<file path="src/rtl/pipelined_cla_adder.sv">
// pipelined_cla_adder
// Pipelined carry-lookahead adder/subtractor with valid/ready handshakes.
// The operands are split into NG = WIDTH/GROUP lookahead groups. An input rank
// captures the beat, and each of the following NG ranks resolves one group
// using the carry registered by the rank before it. A beat accepted at edge N
// is therefore presented after edge N+NG.
// Optional feature: define PIPELINED_CLA_OVF_EN to build the registered signed
// overflow flag. Without it, ovf is tied to 0.
module pipelined_cla_adder #(
    parameter int WIDTH = 16,
    parameter int GROUP = 4
) (
    input  logic             clk,
    input  logic             rst,
    input  logic             in_valid,
    output logic             in_ready,
    input  logic [WIDTH-1:0] a,
    input  logic [WIDTH-1:0] b,
    input  logic             cin,
    input  logic             sub,
    output logic             out_valid,
    input  logic             out_ready,
    output logic [WIDTH-1:0] sum,
    output logic             cout,
    output logic             ovf
);

    localparam int NG = WIDTH / GROUP;

    typedef struct packed {
        logic [GROUP-1:0] s;
        logic             co;
    } grp_res_t;

    // GROUP-bit carry-lookahead: every internal carry is expanded directly
    // from the generate/propagate terms and the group carry-in.
    function automatic grp_res_t cla_group(input logic [GROUP-1:0] x,
                                           input logic [GROUP-1:0] y,
                                           input logic             ci);
        logic [GROUP-1:0] g;
        logic [GROUP-1:0] p;
        logic [GROUP:0]   c;
        logic             pp;
        grp_res_t         r;
        g    = x & y;
        p    = x ^ y;
        c    = '0;
        c[0] = ci;
        for (int i = 0; i < GROUP; i++) begin
            c[i+1] = g[i];
            pp     = p[i];
            for (int j = i - 1; j >= 0; j--) begin
                c[i+1] = c[i+1] | (pp & g[j]);
                pp     = pp & p[j];
            end
            c[i+1] = c[i+1] | (pp & ci);
        end
        r.s  = p ^ c[GROUP-1:0];
        r.co = c[GROUP];
        return r;
    endfunction

    // Rank k holds the beat that stage k resolves next: full operands, with the
    // upper groups still pending, the lower sum groups already resolved, and
    // the carry into group k.
    logic [WIDTH-1:0] op_a     [NG];
    logic [WIDTH-1:0] op_b     [NG];
    logic [WIDTH-1:0] part     [NG];
    logic             carry    [NG];
    logic [NG-1:0]    vld;

    logic [WIDTH-1:0] nxt_part [NG];
    logic             nxt_carry[NG];
    grp_res_t         grp      [NG];

    logic adv;

    // Every stage moves together. The whole pipe stalls only when a presented
    // result is not taken.
    assign adv      = !out_valid || out_ready;
    assign in_ready = adv;

    // Resolve group k of rank k, then merge it into the partial sum.
    always_comb begin
        for (int k = 0; k < NG; k++) begin
            // NOTE: every always_comb output gets a default before any
            // conditional or partial update, so no latch can be inferred.
            nxt_part[k]  = part[k];
            grp[k]       = cla_group(op_a[k][k*GROUP +: GROUP],
                                     op_b[k][k*GROUP +: GROUP], carry[k]);
            nxt_part[k][k*GROUP +: GROUP] = grp[k].s;
            nxt_carry[k] = grp[k].co;
        end
    end

    // Datapath ranks: capture the effective operands, then shift the beat down
    // the pipe with the newly resolved group and carry.
    always_ff @(posedge clk) begin
        // NOTE: the data ranks are not reset. The valid bits alone decide
        // whether a slot holds a beat, so clearing wide data would only add
        // reset fan-out.
        if (adv) begin
            op_a[0]  <= a;
            op_b[0]  <= sub ? ~b : b;
            carry[0] <= sub | cin;
            part[0]  <= '0;
            for (int k = 1; k < NG; k++) begin
                op_a[k]  <= op_a[k-1];
                op_b[k]  <= op_b[k-1];
                carry[k] <= nxt_carry[k-1];
                part[k]  <= nxt_part[k-1];
            end
        end
    end

    // Valid bits and the output register. The output keeps the last result
    // while a bubble passes through, and holds it during a stall.
    always_ff @(posedge clk) begin
        // NOTE: sequential state always uses non-blocking assignments, so each
        // rank samples the pre-edge value of the rank before it.
        if (rst) begin
            vld       <= '0;
            out_valid <= 1'b0;
            sum       <= '0;
            cout      <= 1'b0;
        end else if (adv) begin
            vld[0] <= in_valid;
            for (int k = 1; k < NG; k++) begin
                vld[k] <= vld[k-1];
            end
            out_valid <= vld[NG-1];
            if (vld[NG-1]) begin
                sum  <= nxt_part[NG-1];
                cout <= nxt_carry[NG-1];
            end
        end
    end

`ifdef PIPELINED_CLA_OVF_EN
    // Signed overflow for the beat in the last rank. That rank still holds the
    // operand MSBs, so the flag needs no extra tracking registers.
    always_ff @(posedge clk) begin
        if (rst) begin
            ovf <= 1'b0;
        end else if (adv && vld[NG-1]) begin
            ovf <= (op_a[NG-1][WIDTH-1] == op_b[NG-1][WIDTH-1]) &&
                   (nxt_part[NG-1][WIDTH-1] != op_a[NG-1][WIDTH-1]);
        end
    end
`else
    assign ovf = 1'b0;
`endif

endmodule

</file>
<file path="config.mk">
export PLATFORM = ihp-sg13g2
export DESIGN_NAME = pipelined_cla_adder
export DESIGN_NICKNAME = d
export VERILOG_FILES = /design/src/rtl/pipelined_cla_adder.sv
export SDC_FILE = /design/constraint.sdc
export NUM_CORES = 1
export LEC_CHECK = 0
export BUFFER_PORTS_ARGS = -buffer_cell sg13g2_buf_4
export CAP_MARGIN = 20
export CORE_AREA = 25 25 232 235
export DETAILED_ROUTE_END_ITERATION = 6
export DIE_AREA = 0 0 257 260
export SYNTH_ARGS = -nofsm -noshare
export SYNTH_HDL_FRONTEND = slang
export SYNTH_SLANG_ARGS = --single-unit
</file>
<file path="constraint.sdc">
create_clock -name clk -period 1.5 [get_ports clk]
set_input_delay 0.45 -clock clk [delete_from_list [all_inputs] [get_ports clk]]
set_output_delay 0.45 -clock clk [all_outputs]
set_load 0.02 [all_outputs]
</file>
<file path="ihp-sg13g2_excerpts/config.mk">
# Excerpt of ihp-sg13g2/config.mk
# A value set with ?= is a default, which the design's own settings replace.
export DONT_USE_CELLS += \
sg13g2_lgcp_1 \
sg13g2_sighold \
sg13g2_slgcp_1 \
sg13g2_dfrbp_2
export MIN_ROUTING_LAYER    ?= Metal2
export MAX_ROUTING_LAYER    ?= Metal5
</file>
<file path="ihp-sg13g2_excerpts/tech.lef">
# Excerpt of ihp-sg13g2/lef/sg13g2_tech.lef
LAYER Metal1
  TYPE ROUTING ;
  DIRECTION HORIZONTAL ;
  PITCH 0.42 ;
  WIDTH 0.16 ;
END Metal1
LAYER Metal2
  TYPE ROUTING ;
  DIRECTION VERTICAL ;
  PITCH 0.48 ;
  WIDTH 0.20 ;
END Metal2
LAYER Metal3
  TYPE ROUTING ;
  DIRECTION HORIZONTAL ;
  PITCH 0.42 ;
  WIDTH 0.20 ;
END Metal3
LAYER Metal4
  TYPE ROUTING ;
  DIRECTION VERTICAL ;
  PITCH 0.48 ;
  WIDTH 0.20 ;
END Metal4
LAYER Metal5
  TYPE ROUTING ;
  DIRECTION HORIZONTAL ;
  PITCH 0.42 ;
  WIDTH 0.20 ;
END Metal5
# Excerpt of ihp-sg13g2/lef/sg13g2_stdcell.lef
SITE CoreSite
  CLASS CORE ;
  SIZE 0.48 BY 3.78 ;
END CoreSite
</file>
<file path="ihp-sg13g2_excerpts/setRC.tcl">
# Excerpt of ihp-sg13g2/setRC.tcl
# kohm/um and pF/um, for estimates until the routed wires are extracted.
set_layer_rc -layer Metal2 -resistance 2.53519E-03 -capacitance 1.69121E-04
set_layer_rc -layer Metal3 -resistance 1.54329E-03 -capacitance 1.82832E-04
set_layer_rc -layer Metal4 -resistance 6.31424E-04 -capacitance 1.66454E-04
set_layer_rc -layer Metal5 -resistance 6.84051E-04 -capacitance 8.57431E-05
set_wire_rc -signal -resistance 2.07259E-03 -capacitance 1.73072E-04
set_wire_rc -clock -resistance 2.48603E-03 -capacitance 1.44812E-04
</file>
<file path="ihp-sg13g2_excerpts/cells.lib">
/* An excerpt, not the whole library; the values are those that the flow read. Cells: for some kinds
   of gate, the type with the most total area after synthesis of the first run. Some cells of the
   worst setup path after layout of the first run are included. Some of that path's arcs have their
   delay table, in full. Everything else is left out. */
/* ihp-sg13g2/lib/sg13g2_stdcell_typ_1p20V_25C.lib */
library (sg13g2_stdcell_typ_1p20V_25C) {
  delay_model : table_lookup;
  capacitive_load_unit (1,pf);
  leakage_power_unit : "1pW";
  time_unit : "1ns";
  voltage_unit : "1V";
  nom_temperature : 25;
  nom_voltage : 1.2;
  operating_conditions (sg13g2_stdcell_typ_1p20V_25C) {
    process : 1;
    temperature : 25;
    voltage : 1.2;
  }
  lu_table_template (TIMING_DELAY_7x7ds1) {
    variable_1 : input_net_transition;
    variable_2 : total_output_net_capacitance;
  }
  cell (sg13g2_buf_4) {
    area : 14.5152;
    pin (X) {
      direction : "output";
      function : "A";
      timing () {
        related_pin : "A";
        timing_sense : positive_unate;
        timing_type : combinational;
        cell_fall (TIMING_DELAY_7x7ds1) {
          index_1 ("0.0186, 0.0966, 0.174, 0.3294, 0.6408, 1.263, 2.5074");
          index_2 ("0.001, 0.0936, 0.156, 0.2592, 0.432, 0.72, 1.2");
          values ( \
            "0.0624446, 0.126646, 0.162059, 0.219971, 0.3164, 0.47678, 0.744084", \
            "0.0998451, 0.165055, 0.200625, 0.258456, 0.354944, 0.515315, 0.782426", \
            "0.124525, 0.191821, 0.227359, 0.285247, 0.381483, 0.541902, 0.809068", \
            "0.159644, 0.231784, 0.267445, 0.325087, 0.421314, 0.581694, 0.848629", \
            "0.206049, 0.287523, 0.324136, 0.381138, 0.476863, 0.636349, 0.903047", \
            "0.260422, 0.356317, 0.393672, 0.451581, 0.546171, 0.704788, 0.970741", \
            "0.316414, 0.433542, 0.476436, 0.536923, 0.632485, 0.792146, 1.05667" \
          );
        }
      }
    }
    pin (A) {
      direction : "input";
      capacitance : 0.00370215;
    }
  }
  cell (sg13g2_dfrbpq_1) {
    area : 48.9888;
    cell_leakage_power : 510.516;
    pin (Q) {
      direction : "output";
      function : "IQ";
    }
    pin (CLK) {
      direction : "input";
      capacitance : 0.00276968;
    }
    pin (D) {
      direction : "input";
      capacitance : 0.00141962;
    }
    pin (RESET_B) {
      direction : "input";
      capacitance : 0.00508666;
    }
    ff (IQ,IQN) {
      clear : "RESET_B'";
      clocked_on : "CLK";
      next_state : "D";
    }
  }
  cell (sg13g2_mux2_1) {
    area : 18.144;
    cell_leakage_power : 246.339;
    pin (X) {
      direction : "output";
      function : "(!S*A0)+(S*A1)";
    }
    pin (A0) {
      direction : "input";
      capacitance : 0.00278055;
    }
    pin (A1) {
      direction : "input";
      capacitance : 0.00288461;
    }
    pin (S) {
      direction : "input";
      capacitance : 0.00505031;
    }
  }
  cell (sg13g2_nand2_1) {
    area : 7.2576;
    cell_leakage_power : 81.2456;
    pin (Y) {
      direction : "output";
      function : "!(A*B)";
    }
    pin (A) {
      direction : "input";
      capacitance : 0.00288593;
    }
    pin (B) {
      direction : "input";
      capacitance : 0.00297812;
    }
  }
  cell (sg13g2_nor2b_2) {
    area : 12.7008;
    pin (Y) {
      direction : "output";
      function : "!(A+!B_N)";
      timing () {
        related_pin : "B_N";
        timing_sense : positive_unate;
        timing_type : combinational;
        cell_rise (TIMING_DELAY_7x7ds1) {
          index_1 ("0.0186, 0.0966, 0.174, 0.3294, 0.6408, 1.263, 2.5074");
          index_2 ("0.001, 0.0468, 0.078, 0.1296, 0.216, 0.36, 0.6");
          values ( \
            "0.0785573, 0.213982, 0.30378, 0.452294, 0.700361, 1.11411, 1.80351", \
            "0.116584, 0.252127, 0.34221, 0.490906, 0.739416, 1.15316, 1.84362", \
            "0.14183, 0.278166, 0.368214, 0.51686, 0.765546, 1.17908, 1.86885", \
            "0.178896, 0.316831, 0.406917, 0.555457, 0.803968, 1.21797, 1.90772", \
            "0.230183, 0.372619, 0.462722, 0.611102, 0.859727, 1.27363, 1.96328", \
            "0.299348, 0.451771, 0.541562, 0.690273, 0.938432, 1.35275, 2.04218", \
            "0.39223, 0.563752, 0.653312, 0.801278, 1.05065, 1.46385, 2.15312" \
          );
        }
      }
    }
    pin (A) {
      direction : "input";
      capacitance : 0.00567165;
    }
    pin (B_N) {
      direction : "input";
      capacitance : 0.00268047;
    }
  }
}
</file>
# Yosys cells after proc, flatten, opt, wreduce, memory -nomap -nowiden

Memories as Yosys holds them, arrays and structs flattened. A register that Yosys moved wholly into a read port is not among the register bits.
Cells that the tools add are included.

Multiplexer cells: 3
Bitwise logic cells: 118
Reductions and logical operators: 3

Operator list:

| operator            | number |
|---|---|
| AND 1 bit           | 64 |
| bitwise OR 1 bit    | 41 |
| XOR 4 bit           | 8 |
| AND 4 bit           | 4 |
| 2-to-1 mux 16 bit   | 1 |
| NOT 16 bit          | 1 |
| 2-to-1 mux 1 bit    | 2 |
| AND reduction 2 bit | 1 |
| zero test 1 bit     | 1 |
| logical OR 1 bit    | 1 |

Word-level logic and storage cells: 132
Memories: 4
Register bits after elaboration: 22
Input port bits: 38
Memory bits (writable): 196

Memories:

| memory | depth | bits a word | rd ports | clocked after memory_dff | write ports | line | RTL |
|---|---|---|---|---|---|---|---|
| op_a   | 4     | 16          | 4        | 0                        | 4           | 66   | `logic [WIDTH-1:0] op_a [NG];` |
| op_b   | 4     | 16          | 4        | 0                        | 4           | 67   | `logic [WIDTH-1:0] op_b [NG];` |
| part   | 4     | 16          | 4        | 1                        | 4           | 68   | `logic [WIDTH-1:0] part [NG];` |
| carry  | 4     | 1           | 4        | 0                        | 4           | 69   | `logic carry [NG];` |

# Logic depth before layout (Yosys ltp)

Gate-level depths: netlist of the first run.
An unclocked memory read counts as a cell.

Word-level depth: 7
Depth in mapped cells: 7
Mapped depth without buffers: 6

# Least setup slack after synthesis of the first run

No wires, ideal clock.

Kind: input port to output port
From: input out_ready
To: output in_ready
Cell stages on the path: 5
Required time: 1050 ps
Slack: 209 ps
Arrival time: 841 ps
Path through: nor2b_2 buf_8 inv_4 buf_4 buf_2

Longest elaborated chain between the ends: 1

RTL lines:

| item               | line | RTL |
|---|---|---|
| start: declaration | 22   | `input logic out_ready,` |
| logical OR 1 bit   | 80   | `assign adv = !out_valid \|\| out_ready;` |
| end: declaration   | 16   | `output logic in_ready,` |

Every way passes these cells.

# Final worst setup path of the first run

From: register out_valid
To: output in_ready

Longest elaborated chain between the ends: 2

RTL lines:

| item                     | line | RTL |
|---|---|---|
| start: declaration       | 21   | `output logic out_valid,` |
| start signal: assignment | 131  | `out_valid <= vld[NG-1];` |
| zero test 1 bit          | 80   |  |
| logical OR 1 bit         | 80   |  |

Every way passes these cells.

# The excerpt's cells in the synthesized netlist of the first run

Instances and area:

| cell                          | number | area (um^2) |
|---|---|---|
| dfrbpq_1                      | 130    | 6368.5 |
| mux2_1                        | 77     | 1397.1 |
| nand2_1                       | 72     | 522.5 |
| buf_4                         | 7      | 101.6 |
| nor2b_2                       | 1      | 12.7 |
| types not in the excerpt (25) | 198    | 2126.2 |
| all cells                     | 485    | 10528.7 |

# Cell delays on the worst setup path of the routed design of the first run

Extracted parasitics: loads include the wires, and delays are computed at the effective capacitance, not at the whole load.

Kind: flip-flop to output port
Launch clock arrival: 0.3666 ns

Arc by arc:

| cell     | timing arc | transitions | input wire delay (ns) | input slew (ns) | load capacitance (pF) | cell delay (ns) |
|---|---|---|---|---|---|---|
| dfrbpq_1 | CLK->Q     | rise->rise  | 0.0000                | 0.0244          | 0.0098                | 0.1847 |
| nor2b_2  | B_N->Y     | rise->rise  | 0.0000                | 0.0493          | 0.0389                | 0.2052 |
| inv_4    | A->Y       | rise->fall  | 0.0009                | 0.1730          | 0.0230                | 0.0662 |
| buf_4    | A->X       | fall->fall  | 0.0001                | 0.0468          | 0.0307                | 0.0962 |

Arrival time: 0.9212 ns
Required time: 1.0500 ns
Slack: 0.1288 ns

==> results of run 1 <==
-- path summary, 6_finish.rpt --
check                   start          end  slack (ns)
setup / recovery    out_valid     in_ready        0.13
hold / removal            rst      sum[12]        0.24
setup reg to reg    out_valid      sum[11]        0.43
hold reg to reg   op_b[0][10]  op_b[0][10]        0.28
-- logic make-up (layout without fill, tap and decap cells) --
family | Yosys count | count (layout) | synth area share
AOI/OAI and AO/OA | 81 | 81 | 0.07270
xor gates and xnor gates | 45 | 45 | 0.06204
buffers and inverters | 34 | 156 | 0.03808
DFF | 130 | 130 | 0.6049
muxes | 77 | 77 | 0.1327
other | 2 | 131 | 0.001379
and+or+nand+nor | 116 | 116 | 0.08823
-- flip-flops by register name, summed over array words and instances, names as in the netlist --
register / count
vld: 4
carry: 4
op_a: 40
op_b: 40
sum: 16
part: 24
out_valid: 1
cout: 1
-- through the flow --
stage	cell area [um^2]	std cells
after global routing	13840	736
after floorplan	11470	614
final	13840	736
after CTS	13840	736
after detailed placement	12330	685
after global placement	12330	685
-- worst register-to-register path, stage by stage, from the launching register on --
cell	delay [ns]
dfrbpq_1	0.18
nor2b_2	0.21
inv_4	0.07
buf_8	0.09
nand2_2	0.05
buf_1	0.17
nand2_1	0.09
a21oi_1	0.08
-- routing by layer --
metal,global-route usage,share of wire
Metal2,0.08279,0.53
Metal3,0.05784,0.46
Metal4,0,0.0049
Metal5,0,0
-- area by class of cell --
type,instances,share of cell area
Timing Repair Buffer,100,0.08875
Tie cell,131,0.06869
Inverter,5,0.002360
Multi-Input combinational cell,319,0.2706
Clock buffer,49,0.1087
Clock inverter,2,0.0007866
Sequential cell,130,0.4601
-- synth_stat cells, drive strengths merged --
master / number
dfrbpq: 130
mux2: 77
nand2: 73
o21ai: 40
xnor2: 34
a21oi: 32
buf: 29
nor2: 12
xor2: 11
a22oi: 7
and2: 6
inv: 5
nor2b: 5
nand2b: 4
nand3: 4
nor3: 4
or2: 4
or3: 3
a21o: 2
or4: 1
tiehi: 1
tielo: 1
-- power by group through the flow --
stage / registers, mW / logic [mW] / clock network [mW]
after global placement: 5.32 / 0.541 / 0
after CTS: 5.30 / 0.550 / 4.48
after detailed placement: 5.33 / 0.548 / 0
after floorplan: 5.25 / 0.453 / 0
after global routing: 5.33 / 0.617 / 4.66
final: 5.28 / 0.549 / 4.40
==> results by stage, run 1 <==
Run status:
- The flow ran to the end, but the final reports show violations.
- The final reports fail on fanout limit.

Placed design:
- OpenSTA, run right after detailed placement, puts the worst setup slack at ~0.14 ns.
- Detailed placement finished with a half-perimeter wire length of approximately 13,000 um.
- The routability congestion estimate from global placement is 0.4908.
- Input and output buffers added on the ports amount to 56.

STA:
- The number of max-fanout violations in the final report is 1.
- Setup repair after global routing left no endpoint under its margin.
- For the final routed database, the setup TNS stands at 0 ns.
- Headroom to the max-slew limit came out at 0.8978.
- The count of final max-slew check failures is 0.
- The shortest period the worst path allows is 1.371 ns.
- At the pin with the least slew margin, the transition time is about 0.26 ns.
- The share of the clock period used by the worst path after layout is 0.9141.
- Final hold analysis gives a worst-case slack of ~0.24 ns.
- Setup violations remaining at the end of the flow were counted as 0.
- Once routing completed, OpenROAD measured the worst setup slack at 0.1288 ns.
- The final hold violation count is 0.
- The worst clock skew on the final layout is about 0.0063 ns.
- Derived from the worst setup path, the maximum achievable clock frequency is roughly 730 MHz.

Floorplanning:
- The die is about 260 um tall.
- The effective utilization at floorplan is 0.2454.
- Row generation in the floorplan step produced 55 rows.
- The area of the placeable core is approximately 43,000 um^2.
- The chip width is approximately 260 um.
- Across the placement rows, the number of tap cells is 0.
- In this run the count of I/O pins placed on the die edge is between 50 and 60.
- The area of the die is 66,820 um^2.

Power:
- The share of total power dissipated in combinational logic is 0.054.
- After layout, the design draws a total of a little over 10 mW.
- The worst IR drop on VDD is between 50,000 and 60,000 uV.
- The sequential share of power is 0.516.
- Of the total power, the share spent switching nets is 0.1594.
- The share of total power dissipated in the clock network is 0.430.
- The internal power of the cells is 8.595 mW.
- Summed over all cells, the static leakage comes to around 1900 nW.
- Summed over all nets, the switching power comes to 1.630 mW.
- The ratio of total power to cell area is ~740 nW/um^2.

Critical path:
- The kind of cell with the highest combined delay along the critical path is simple AND/OR/NAND/NOR gates.
- Data arrives at the worst endpoint at between 0.9 and 1 ns.
- The number of cells on the critical path is 3.
- The worst setup path is launched from a register.
- In this design, the stage delay of the slowest critical-path cell is between 0.2 and 0.25 ns.
- The class of the most critical setup path is register to output port.
- Of all nets on the critical path, the largest fanout is 7.
- The slowest stage of the critical path is the nor2b_2 cell.
- The buffer and inverter count on the worst path is 2.
- The worst-case reg-to-reg path depth is 7.
- The signal on the critical path passes through nor2b_2, inv_4, buf_4.
- At the worst endpoint, the required time is approximately 1.1 ns.
- STA classifies the critical path endpoint as an output port.

CTS:
- Hold repair after CTS inserted 0 buffers.
- The number of gates resized after CTS was 0.
- The maximum buffer depth of the clock tree is 3.
- CTS built an H-tree with a depth of 5.
- The count of buffers added by post-CTS timing repair for setup is 0.
- After clock tree synthesis, the clock-pin slew on the worst setup and hold paths is 0.02 ns.
- In this run the clock root is driven by a buf_8.
- At the later pin of the worst-skew pair, clock insertion delay measures roughly 0.37 ns.
- The number of clock buffers inserted by TritonCTS is 49.
- The TritonCTS clock tree is built.
- The clock sink count is between 100 and 150.

Global routing:
- For this run, the total global-route usage over all layers was measured as 0.03461.
- The first global-routing pass estimated 26,020 um of wire.
- Global routing finished with a remaining overflow of 0.
- Entering global routing, the biggest net connects 17 pins.
- The via count of the first global-routing pass came to between 3,000 and 4,000.
- The initial antenna violation count is 0.

Logic synthesis:
- The share of synthesized area in the top cell type comes to 0.6049.
- The mean instance size in the synthesized netlist is between 20 and 25 um^2.
- After synthesis the cells add up to approximately 11,000 um^2.
- The number of different library cells used by synthesis comes to 30.
- During synthesis, Yosys emitted a total of 2 warnings.
- Counting every instance in the synthesized netlist gives 485.
- The share of the yosys chip area belonging to registers is 0.6049.
- The number of flip-flops and latches in the synthesized netlist is 130.
- dfrbpq_1 takes more of the synthesized area than any other cell.
- After synthesis, the cell types taking the most area are dfrbpq_1, mux2_1, nand2_1.

Routing:
- The wire length the detailed router placed on Metal2 is between 8000 and 9000 um.
- After detailed routing, the number of remaining DRC violations is 0.
- After detailed routing, the number of vias per cell comes to 4.916.
- The total number of vias is about 3,600.
- The routed length on Metal4 is between 80 and 90 um.
- The amount of wire on Metal3 after detailed routing is 7589 um.
- In this run, the number of DRC markers left after iteration 0 of detailed routing was about 120.
- The final layout contains routed wiring with a total length of around 16,000 um.
- Before antenna repair, the detailed router went through 4 iterations.
- The final antenna-violating net count is 0.
- Dividing the detail-routed wire length by the instance count gives ~22 um.

Hold path:
- The hold path depth is 2.
- The path class of the tightest hold or removal check is input pin to register.

Finish:
- Registers take around 6400 um^2.
- The utilization after layout is 0.3225.
- Fill cells in the final layout number 2,756.
- Of the cells placed in the final design, the portion with a size suffix greater than 1 is 0.1712.
- The number of antenna diodes is 0.
- The total area of multi-input combinational cells is roughly 3700 um^2.
- The net count of the finished layout is 774.
- The area growth from synthesis to layout is 31.45%.
- Leaving out fill and tap cells, the most frequent cells in the layout are dfrbpq_1, tiehi, mux2_1.

Run:
- The max-cap violation count is 0.
Note: power is estimated with default switching activity, not from simulation.
==> run 2, diff against run 1 <==
Settings changed: MAX_ROUTING_LAYER set to Metal4.
==> run 2 against run 1 <==
Effect of this change:
- the run still ends with fanout limit unresolved
- worst setup slack lost 0.00087 ns
- die area is the same
- worst hold slack is essentially flat
- register-to-register slack is essentially flat
- critical path depth is the same
- critical path type unchanged
==> results by stage, run 2 (same netlist as run 1, synthesis figures left out) <==
CTS:
- The number of setup buffers added after CTS is 0.
- CTS saw 130 sinks.
- The number of H-tree levels is 5.
- For the worst-skew pair, the clock arrives at the later sink with an insertion delay of around 0.37 ns.
- Clock-pin slew was measured on the worst setup and hold paths at roughly 0.02 ns.
- Hold repair after CTS inserted 0 buffers.
- TritonCTS built the clock tree.
- CTS placed an instance of buf_8 at the clock tree root.
- The number of clock buffers inserted by TritonCTS is a little under 50.
- In this run, post-CTS repair resized a total of 0 instances.
- The maximum buffer depth of the clock tree is 3.

Finish:
- The top cell types in the final layout, fill and taps aside, are dfrbpq_1, tiehi, mux2_1.
- The area growth from synthesis to layout is 31.45%.
- The largest registers in the layout are op_a (40), op_b (40), part (24).
- The share of layout cells above drive strength 1 is 0.1712.
- The post-layout net count is about 770.
- Fill cells in the final layout number 2,756.
- The number of antenna diodes is 0.

STA:
- Setup repair after global routing left no endpoint under its margin.
- The worst max-slew margin expressed relative to the limit is 0.8986.
- For the final database, setup skew stands at roughly 0.0068 ns.
- The number of max-fanout violations in the final report is 1.
- The actual slew at the worst max-slew pin is between 0.2 and 0.3 ns.
- The shortest period the worst path allows is around 1.4 ns.
- The count of final max-slew check failures is 0.
- The smallest hold slack is 0.2388 ns.
- The final hold violation count is 0.
- The fmax is 728.8 MHz.
- The share of the clock period used by the worst path after layout is 0.9147.
- The count of final setup violators is 0.
- The setup slack of the critical path after layout is 0.1279 ns.
- The post-route setup TNS is 0 ns.

Floorplanning:
- After floorplanning, the core was divided into 55 placement rows.
- The core region is around 43,000 um^2.
- The number of placed I/O pins is 58.
- The flow inserted 0 tap cells.
- The area of the die is approximately 67,000 um^2.
- The die boundary height is ~260 um.
- The effective utilization at floorplan is 0.2454.
- In this run the horizontal extent of the chip is roughly 260 um.

Critical path:
- The class of the most critical setup path is register to output port.
- The endpoint type of the worst setup path is an output port.
- The largest fanout on the critical path is 7.
- For this design, the slowest cell found on the critical path is nor2b_2.
- For this run, the slowest stage of the critical path takes approximately 0.20 ns.
- The launching element type of the critical path is a register.
- STA puts the critical path data required time at around 1.1 ns.
- The arrival time at the worst endpoint is approximately 0.9 ns.
- Traced cell by cell, the critical path runs through nor2b_2, inv_4, buf_4.

Routing:
- Wires add up to approximately 16,000 um.
- The number of violations reported at the end of detailed-routing iteration 0 is 129.
- Detailed routing inserted a total of 3,614 vias.
- The total iterations of the first detailed-routing run is 4.
- Dividing the detail-routed wire length by the instance count gives ~22 um.
- For this run, design rule violations remaining after detail routing come to 0.
- The final antenna-violating net count is 0.
- Using the TritonRoute via totals, the vias-per-cell ratio works out to 4.910.

Power:
- The worst IR drop on VDD is ~60,000 uV.
- The static leakage power is about 1900 nW.
- Overall power consumption after layout is estimated at around 10 mW.
- The ratio of total power to cell area is between 700 and 800 nW/um^2.

Placed design:
- The half-perimeter wire length after detailed placement is between 10,000 and 15,000 um.
- The number of input and output port buffers inserted is 56.
- Before CTS, the worst setup slack after placement is between 0.1 and 0.15 ns.
- The routability congestion estimate from global placement is approximately 0.6.

Global routing:
- The via count of the first global-routing pass is roughly 4,000.
- The pin count of the biggest net entering global routing is 17.
- The total global-route track usage is 0.04754.
- The initial antenna violation count is 0.
- Summed over all layers, the global routing overflow is 0.
- The first global-routing pass estimated roughly 26,000 um of wire.

Run status:
- The checks that failed: fanout limit.
- The run finished, with violations left.

Hold path:
- The min-delay analysis places its worst path in the category input pin to register.

Run:
- Max-cap violations in this run came to 0.
-- run 2: final timing paths --
path,start,endpoint,slack [ns],cells past startpoint
max,out_valid,in_ready,0.13,3
min,rst,sum[12],0.24,2
max reg2reg,out_valid,sum[11],0.43,7
min reg2reg,op_b[0][10],op_b[0][10],0.28,2
-- run 2: report_power, final --
| group | internal [mW] | switching (mW) |
|---|---|---|
| logic | 0.329 | 0.219 |
| registers | 5.11 | 0.171 |
| clock network | 3.16 | 1.24 |
-- run 2: layout make-up --
| type | count | area, um^2 | share of cell area |
|---|---|---|---|
| Inverter | 5 | 32.66 | 0.002360 |
| Tie cell | 131 | 950.7 | 0.06869 |
| Sequential cell | 130 | 6369 | 0.4601 |
| Multi-Input combinational cell | 319 | 3745 | 0.2706 |
| Timing Repair Buffer | 100 | 1228 | 0.08875 |
| Clock buffer | 49 | 1504 | 0.1087 |
| Clock inverter | 2 | 10.89 | 0.0007866 |
-- run 2: per-stage QoR --
step | instance area (um^2) | instances | utilization
4_1_cts | 13840 | 736 | 0.3225
2_1_floorplan | 11470 | 614 | -
3_5_place_dp | 12330 | 685 | 0.2872
3_3_place_gp | 12330 | 685 | 0.2872
5_1_grt | 13840 | 736 | 0.3225
6_report | 13840 | 736 | 0.3225
-- run 2: critical path, delay by kind of cell (launching register included) --
| kind | cells | cell delay, ns |
|---|---|---|
| buffers and inverters | 2 | 0.17 |
| flip-flops | 1 | 0.18 |
| AND/OR/NAND/NOR | 1 | 0.20 |
-- run 2: per-layer routing --
layer | track usage | wire (um)
Metal2 | 0.08203 | 8821
Metal3 | 0.05799 | 7583
Metal4 | 0 | 32
Metal5 | - | 0
==> run 3, diff against run 2 <==
Settings changed: REMOVE_ABC_BUFFERS set to 1.
==> run 3 against run 2 <==
Effect of this change:
- critical path depth stayed put
- worst setup slack better by 0.024 ns
- via count decreased by 1.1%
- wire length grew 2.0%
- the flow still finishes with violations (fanout limit)
- clock skew is essentially flat
- largest cell class unchanged
- first-iteration DRC count shrank 7.0%
- cell count fell by 0.41%
- critical path type unchanged
==> results by stage, run 3 (same netlist as run 1, synthesis figures left out) <==
CTS:
- CTS built an H-tree with a depth of 5.
- The maximum buffer depth of the clock tree is 3.
- The later pin in the worst-skew pair is clocked with a latency of 0.37 ns.
- The quantity of gates resized following cts is 0.
- The tree is rooted in a buf_8.
- Hold repair after CTS inserted 0 buffers.
- The count of buffers added by post-CTS timing repair for setup is 0.
- TritonCTS built the clock tree.
- The clock net in this run drives a total of 130 sinks.
- The number of clock buffers inserted by TritonCTS is ~50.
- The clock-pin slew reported for the worst setup and hold paths after clock tree synthesis is ~0.020 ns.

Placed design:
- The number of input and output port buffers inserted is 56.
- Detailed placement ended at an HPWL of approximately 13,000 um.
- In this run, placement finished with an instance count of 682.
- The routability congestion estimate from global placement is 0.5981.

Floorplanning:
- The die is ~260 um tall.
- The die covers around 67,000 um^2.
- The count of standard-cell rows is 55.
- For this design the top-level I/O count stands at 58.
- The die is 257 um wide.
- The effective utilization at floorplan is 0.2454.
- During tapcell insertion the tool placed 0 well taps.
- The area of the placeable core is 42,910 um^2.

Routing:
- The final antenna-violating net count is 0.
- Summed over all layers, the routed wires come to ~17,000 um.
- For this run, design rule violations remaining after detail routing come to 0.
- The final route contains approximately 3,600 vias.
- The total iterations of the first detailed-routing run is 4.
- The via count normalized by instance count is 4.877.
- In this run, the number of DRC markers left after iteration 0 of detailed routing was 120.
- After detailed routing, the average wire length per cell comes to 22.88 um.

Critical path:
- The worst setup path is captured at an output port.
- Data on the critical path is required at its endpoint by about 1.1 ns.
- The startpoint of the lowest-slack register-to-register path is out_valid.
- Along the worst path, the maximum fanout reaches 5.
- Walking the worst path, the cells encountered are nor2b_2, inv_4, buf_4.
- The worst setup path is of the register to output port kind.
- Among all stages on the critical path, the largest delay is contributed by dfrbpq_1.
- The endpoint of the most critical register-to-register path is op_a[1][11].
- Data on the critical path arrives at its endpoint at approximately 0.90 ns.
- The largest single stage delay on the critical path is approximately 0.18 ns.
- The worst setup path endpoint is in_ready.
- The worst setup path is launched from a register.
- The worst setup slack for register-to-register paths is between 0.3 and 0.4 ns.
- The source of the critical timing path is out_valid.
- The worst-case reg-to-reg path depth is 5.

Finish:
- The top cell types in the final layout, fill and taps aside, are dfrbpq_1, tiehi, mux2_1.
- Summing all multi-input logic gate instances after layout gives ~3700 um^2.
- The number of antenna diodes in the final layout is 0.
- Once layout is complete, the cells apart from fillers number ~730.
- The register cell area after layout is between 6000 and 7000 um^2.
- In the final design database the tool counted between 700 and 800 nets.
- The share of layout cells above drive strength 1 is 0.1623.
- The number of filler instances in the final layout is approximately 2,800.
- The largest registers in the layout are op_a (40), op_b (40), part (24).
- Compared with the post-synthesis result, the final layout area differs by 30.60%.

STA:
- The final hold violation count is 0.
- The shortest period the worst path allows is around 1.3 ns.
- Based on the critical path, the design can be clocked at up to about 740 MHz.
- Setup total negative slack on the finished layout was measured at 0 ns.
- Setup violations remaining at the end of the flow were counted as 0.
- The smallest hold slack is approximately 0.26 ns.
- Between clock sinks in the finished design, the worst skew comes to 0.006349 ns.
- Of the available clock period, the critical path in the final layout requires 0.8990.
- The count of final max-slew check failures was 0.
- The number of max-fanout violations in the final report is 1.
- The worst max-slew margin expressed relative to the limit is 0.9065.
- Setup repair after global routing left no endpoint under its margin.
- The actual slew at the worst max-slew pin is roughly 0.23 ns.

Power:
- Summed over all cells, the static leakage comes to 1906 nW.
- The worst-case IR drop observed on VDD is around 5800 uV.
- Dividing total power by cell area gives a power density of 743.8 nW/um^2.

Global routing:
- The via count of the first global-routing pass is 4,044.
- For this run, the total global-route usage over all layers was measured as 0.04856.
- The initial antenna violation count is 0.
- After global routing the overflow that remains totals 0.
- The first global-routing pass estimated around 26,000 um of wire.
- Entering global routing, the biggest net connects 17 pins.

Hold path:
- The type of the tightest min-delay check is input pin to register.
- The hold path depth is 2.

Run status:
- The flow ran to the end, but the final reports show violations.
- The checks that failed: fanout limit.

Run:
- Across the run, the number of max-cap violations was 0.
-- run 3: cell count changes in the layout (fill, tap and decap cells not counted), sizes merged --
cell	previous run	this run
buf	149	146
-- run 3: final cells by class --
| cell class | instances | share of cell area |
|---|---|---|
| clock buffers | 49 | 0.1094 |
| clock inverters | 2 | 0.0007917 |
| inverters | 5 | 0.002375 |
| multi-input cells | 319 | 0.2723 |
| flip-flops and latches | 130 | 0.4631 |
| tie cells | 131 | 0.06914 |
| repair buffers | 97 | 0.08286 |
-- run 3: how the worst min path moves through the flow --
stage | start | slack [ns] | end
2_1_floorplan | part[1][1] | 0.26 | part[1][1]
3_3_place_gp | op_b[0][8] | 0.27 | op_b[0][8]
3_5_place_dp | part[3][9] | 0.28 | part[3][9]
4_1_cts | rst | 0.24 | sum[13]
5_1_grt | a[8] | 0.23 | op_a[0][8]
6_report | rst | 0.26 | sum[13]
-- run 3: stage by stage --
step	worst slack (ns)	power, mW	area [um^2]	util
6_report	0.1516	10.23	13750	0.3205
5_1_grt	0.06671	10.58	13750	0.3205
3_5_place_dp	0.06363	5.874	12240	0.2852
2_1_floorplan	-1.085	5.668	11100	-
4_1_cts	0.09698	10.32	13750	0.3205
3_3_place_gp	0.09359	5.857	12240	0.2852
-- run 3: where the power goes --
part           internal, mW  switching, mW
Sequential             5.11          0.169
Clock                  3.16           1.24
Combinational         0.327          0.227
Total                  8.59           1.63
-- run 3: critical path, delay by kind of cell (launching register included) --
family | cells | cell delay, ns
buffers and inverters | 2 | 0.18
DFF | 1 | 0.18
and+or+nand+nor | 1 | 0.17
-- run 3: per-layer routing --
metal / GRT usage / wire, um / share of wire
Metal2: 0.08452 / 9198 / 0.55
Metal3: 0.05866 / 7548 / 0.45
Metal4: 0 / 23 / 0.0014
Metal5: - / 0 / 0
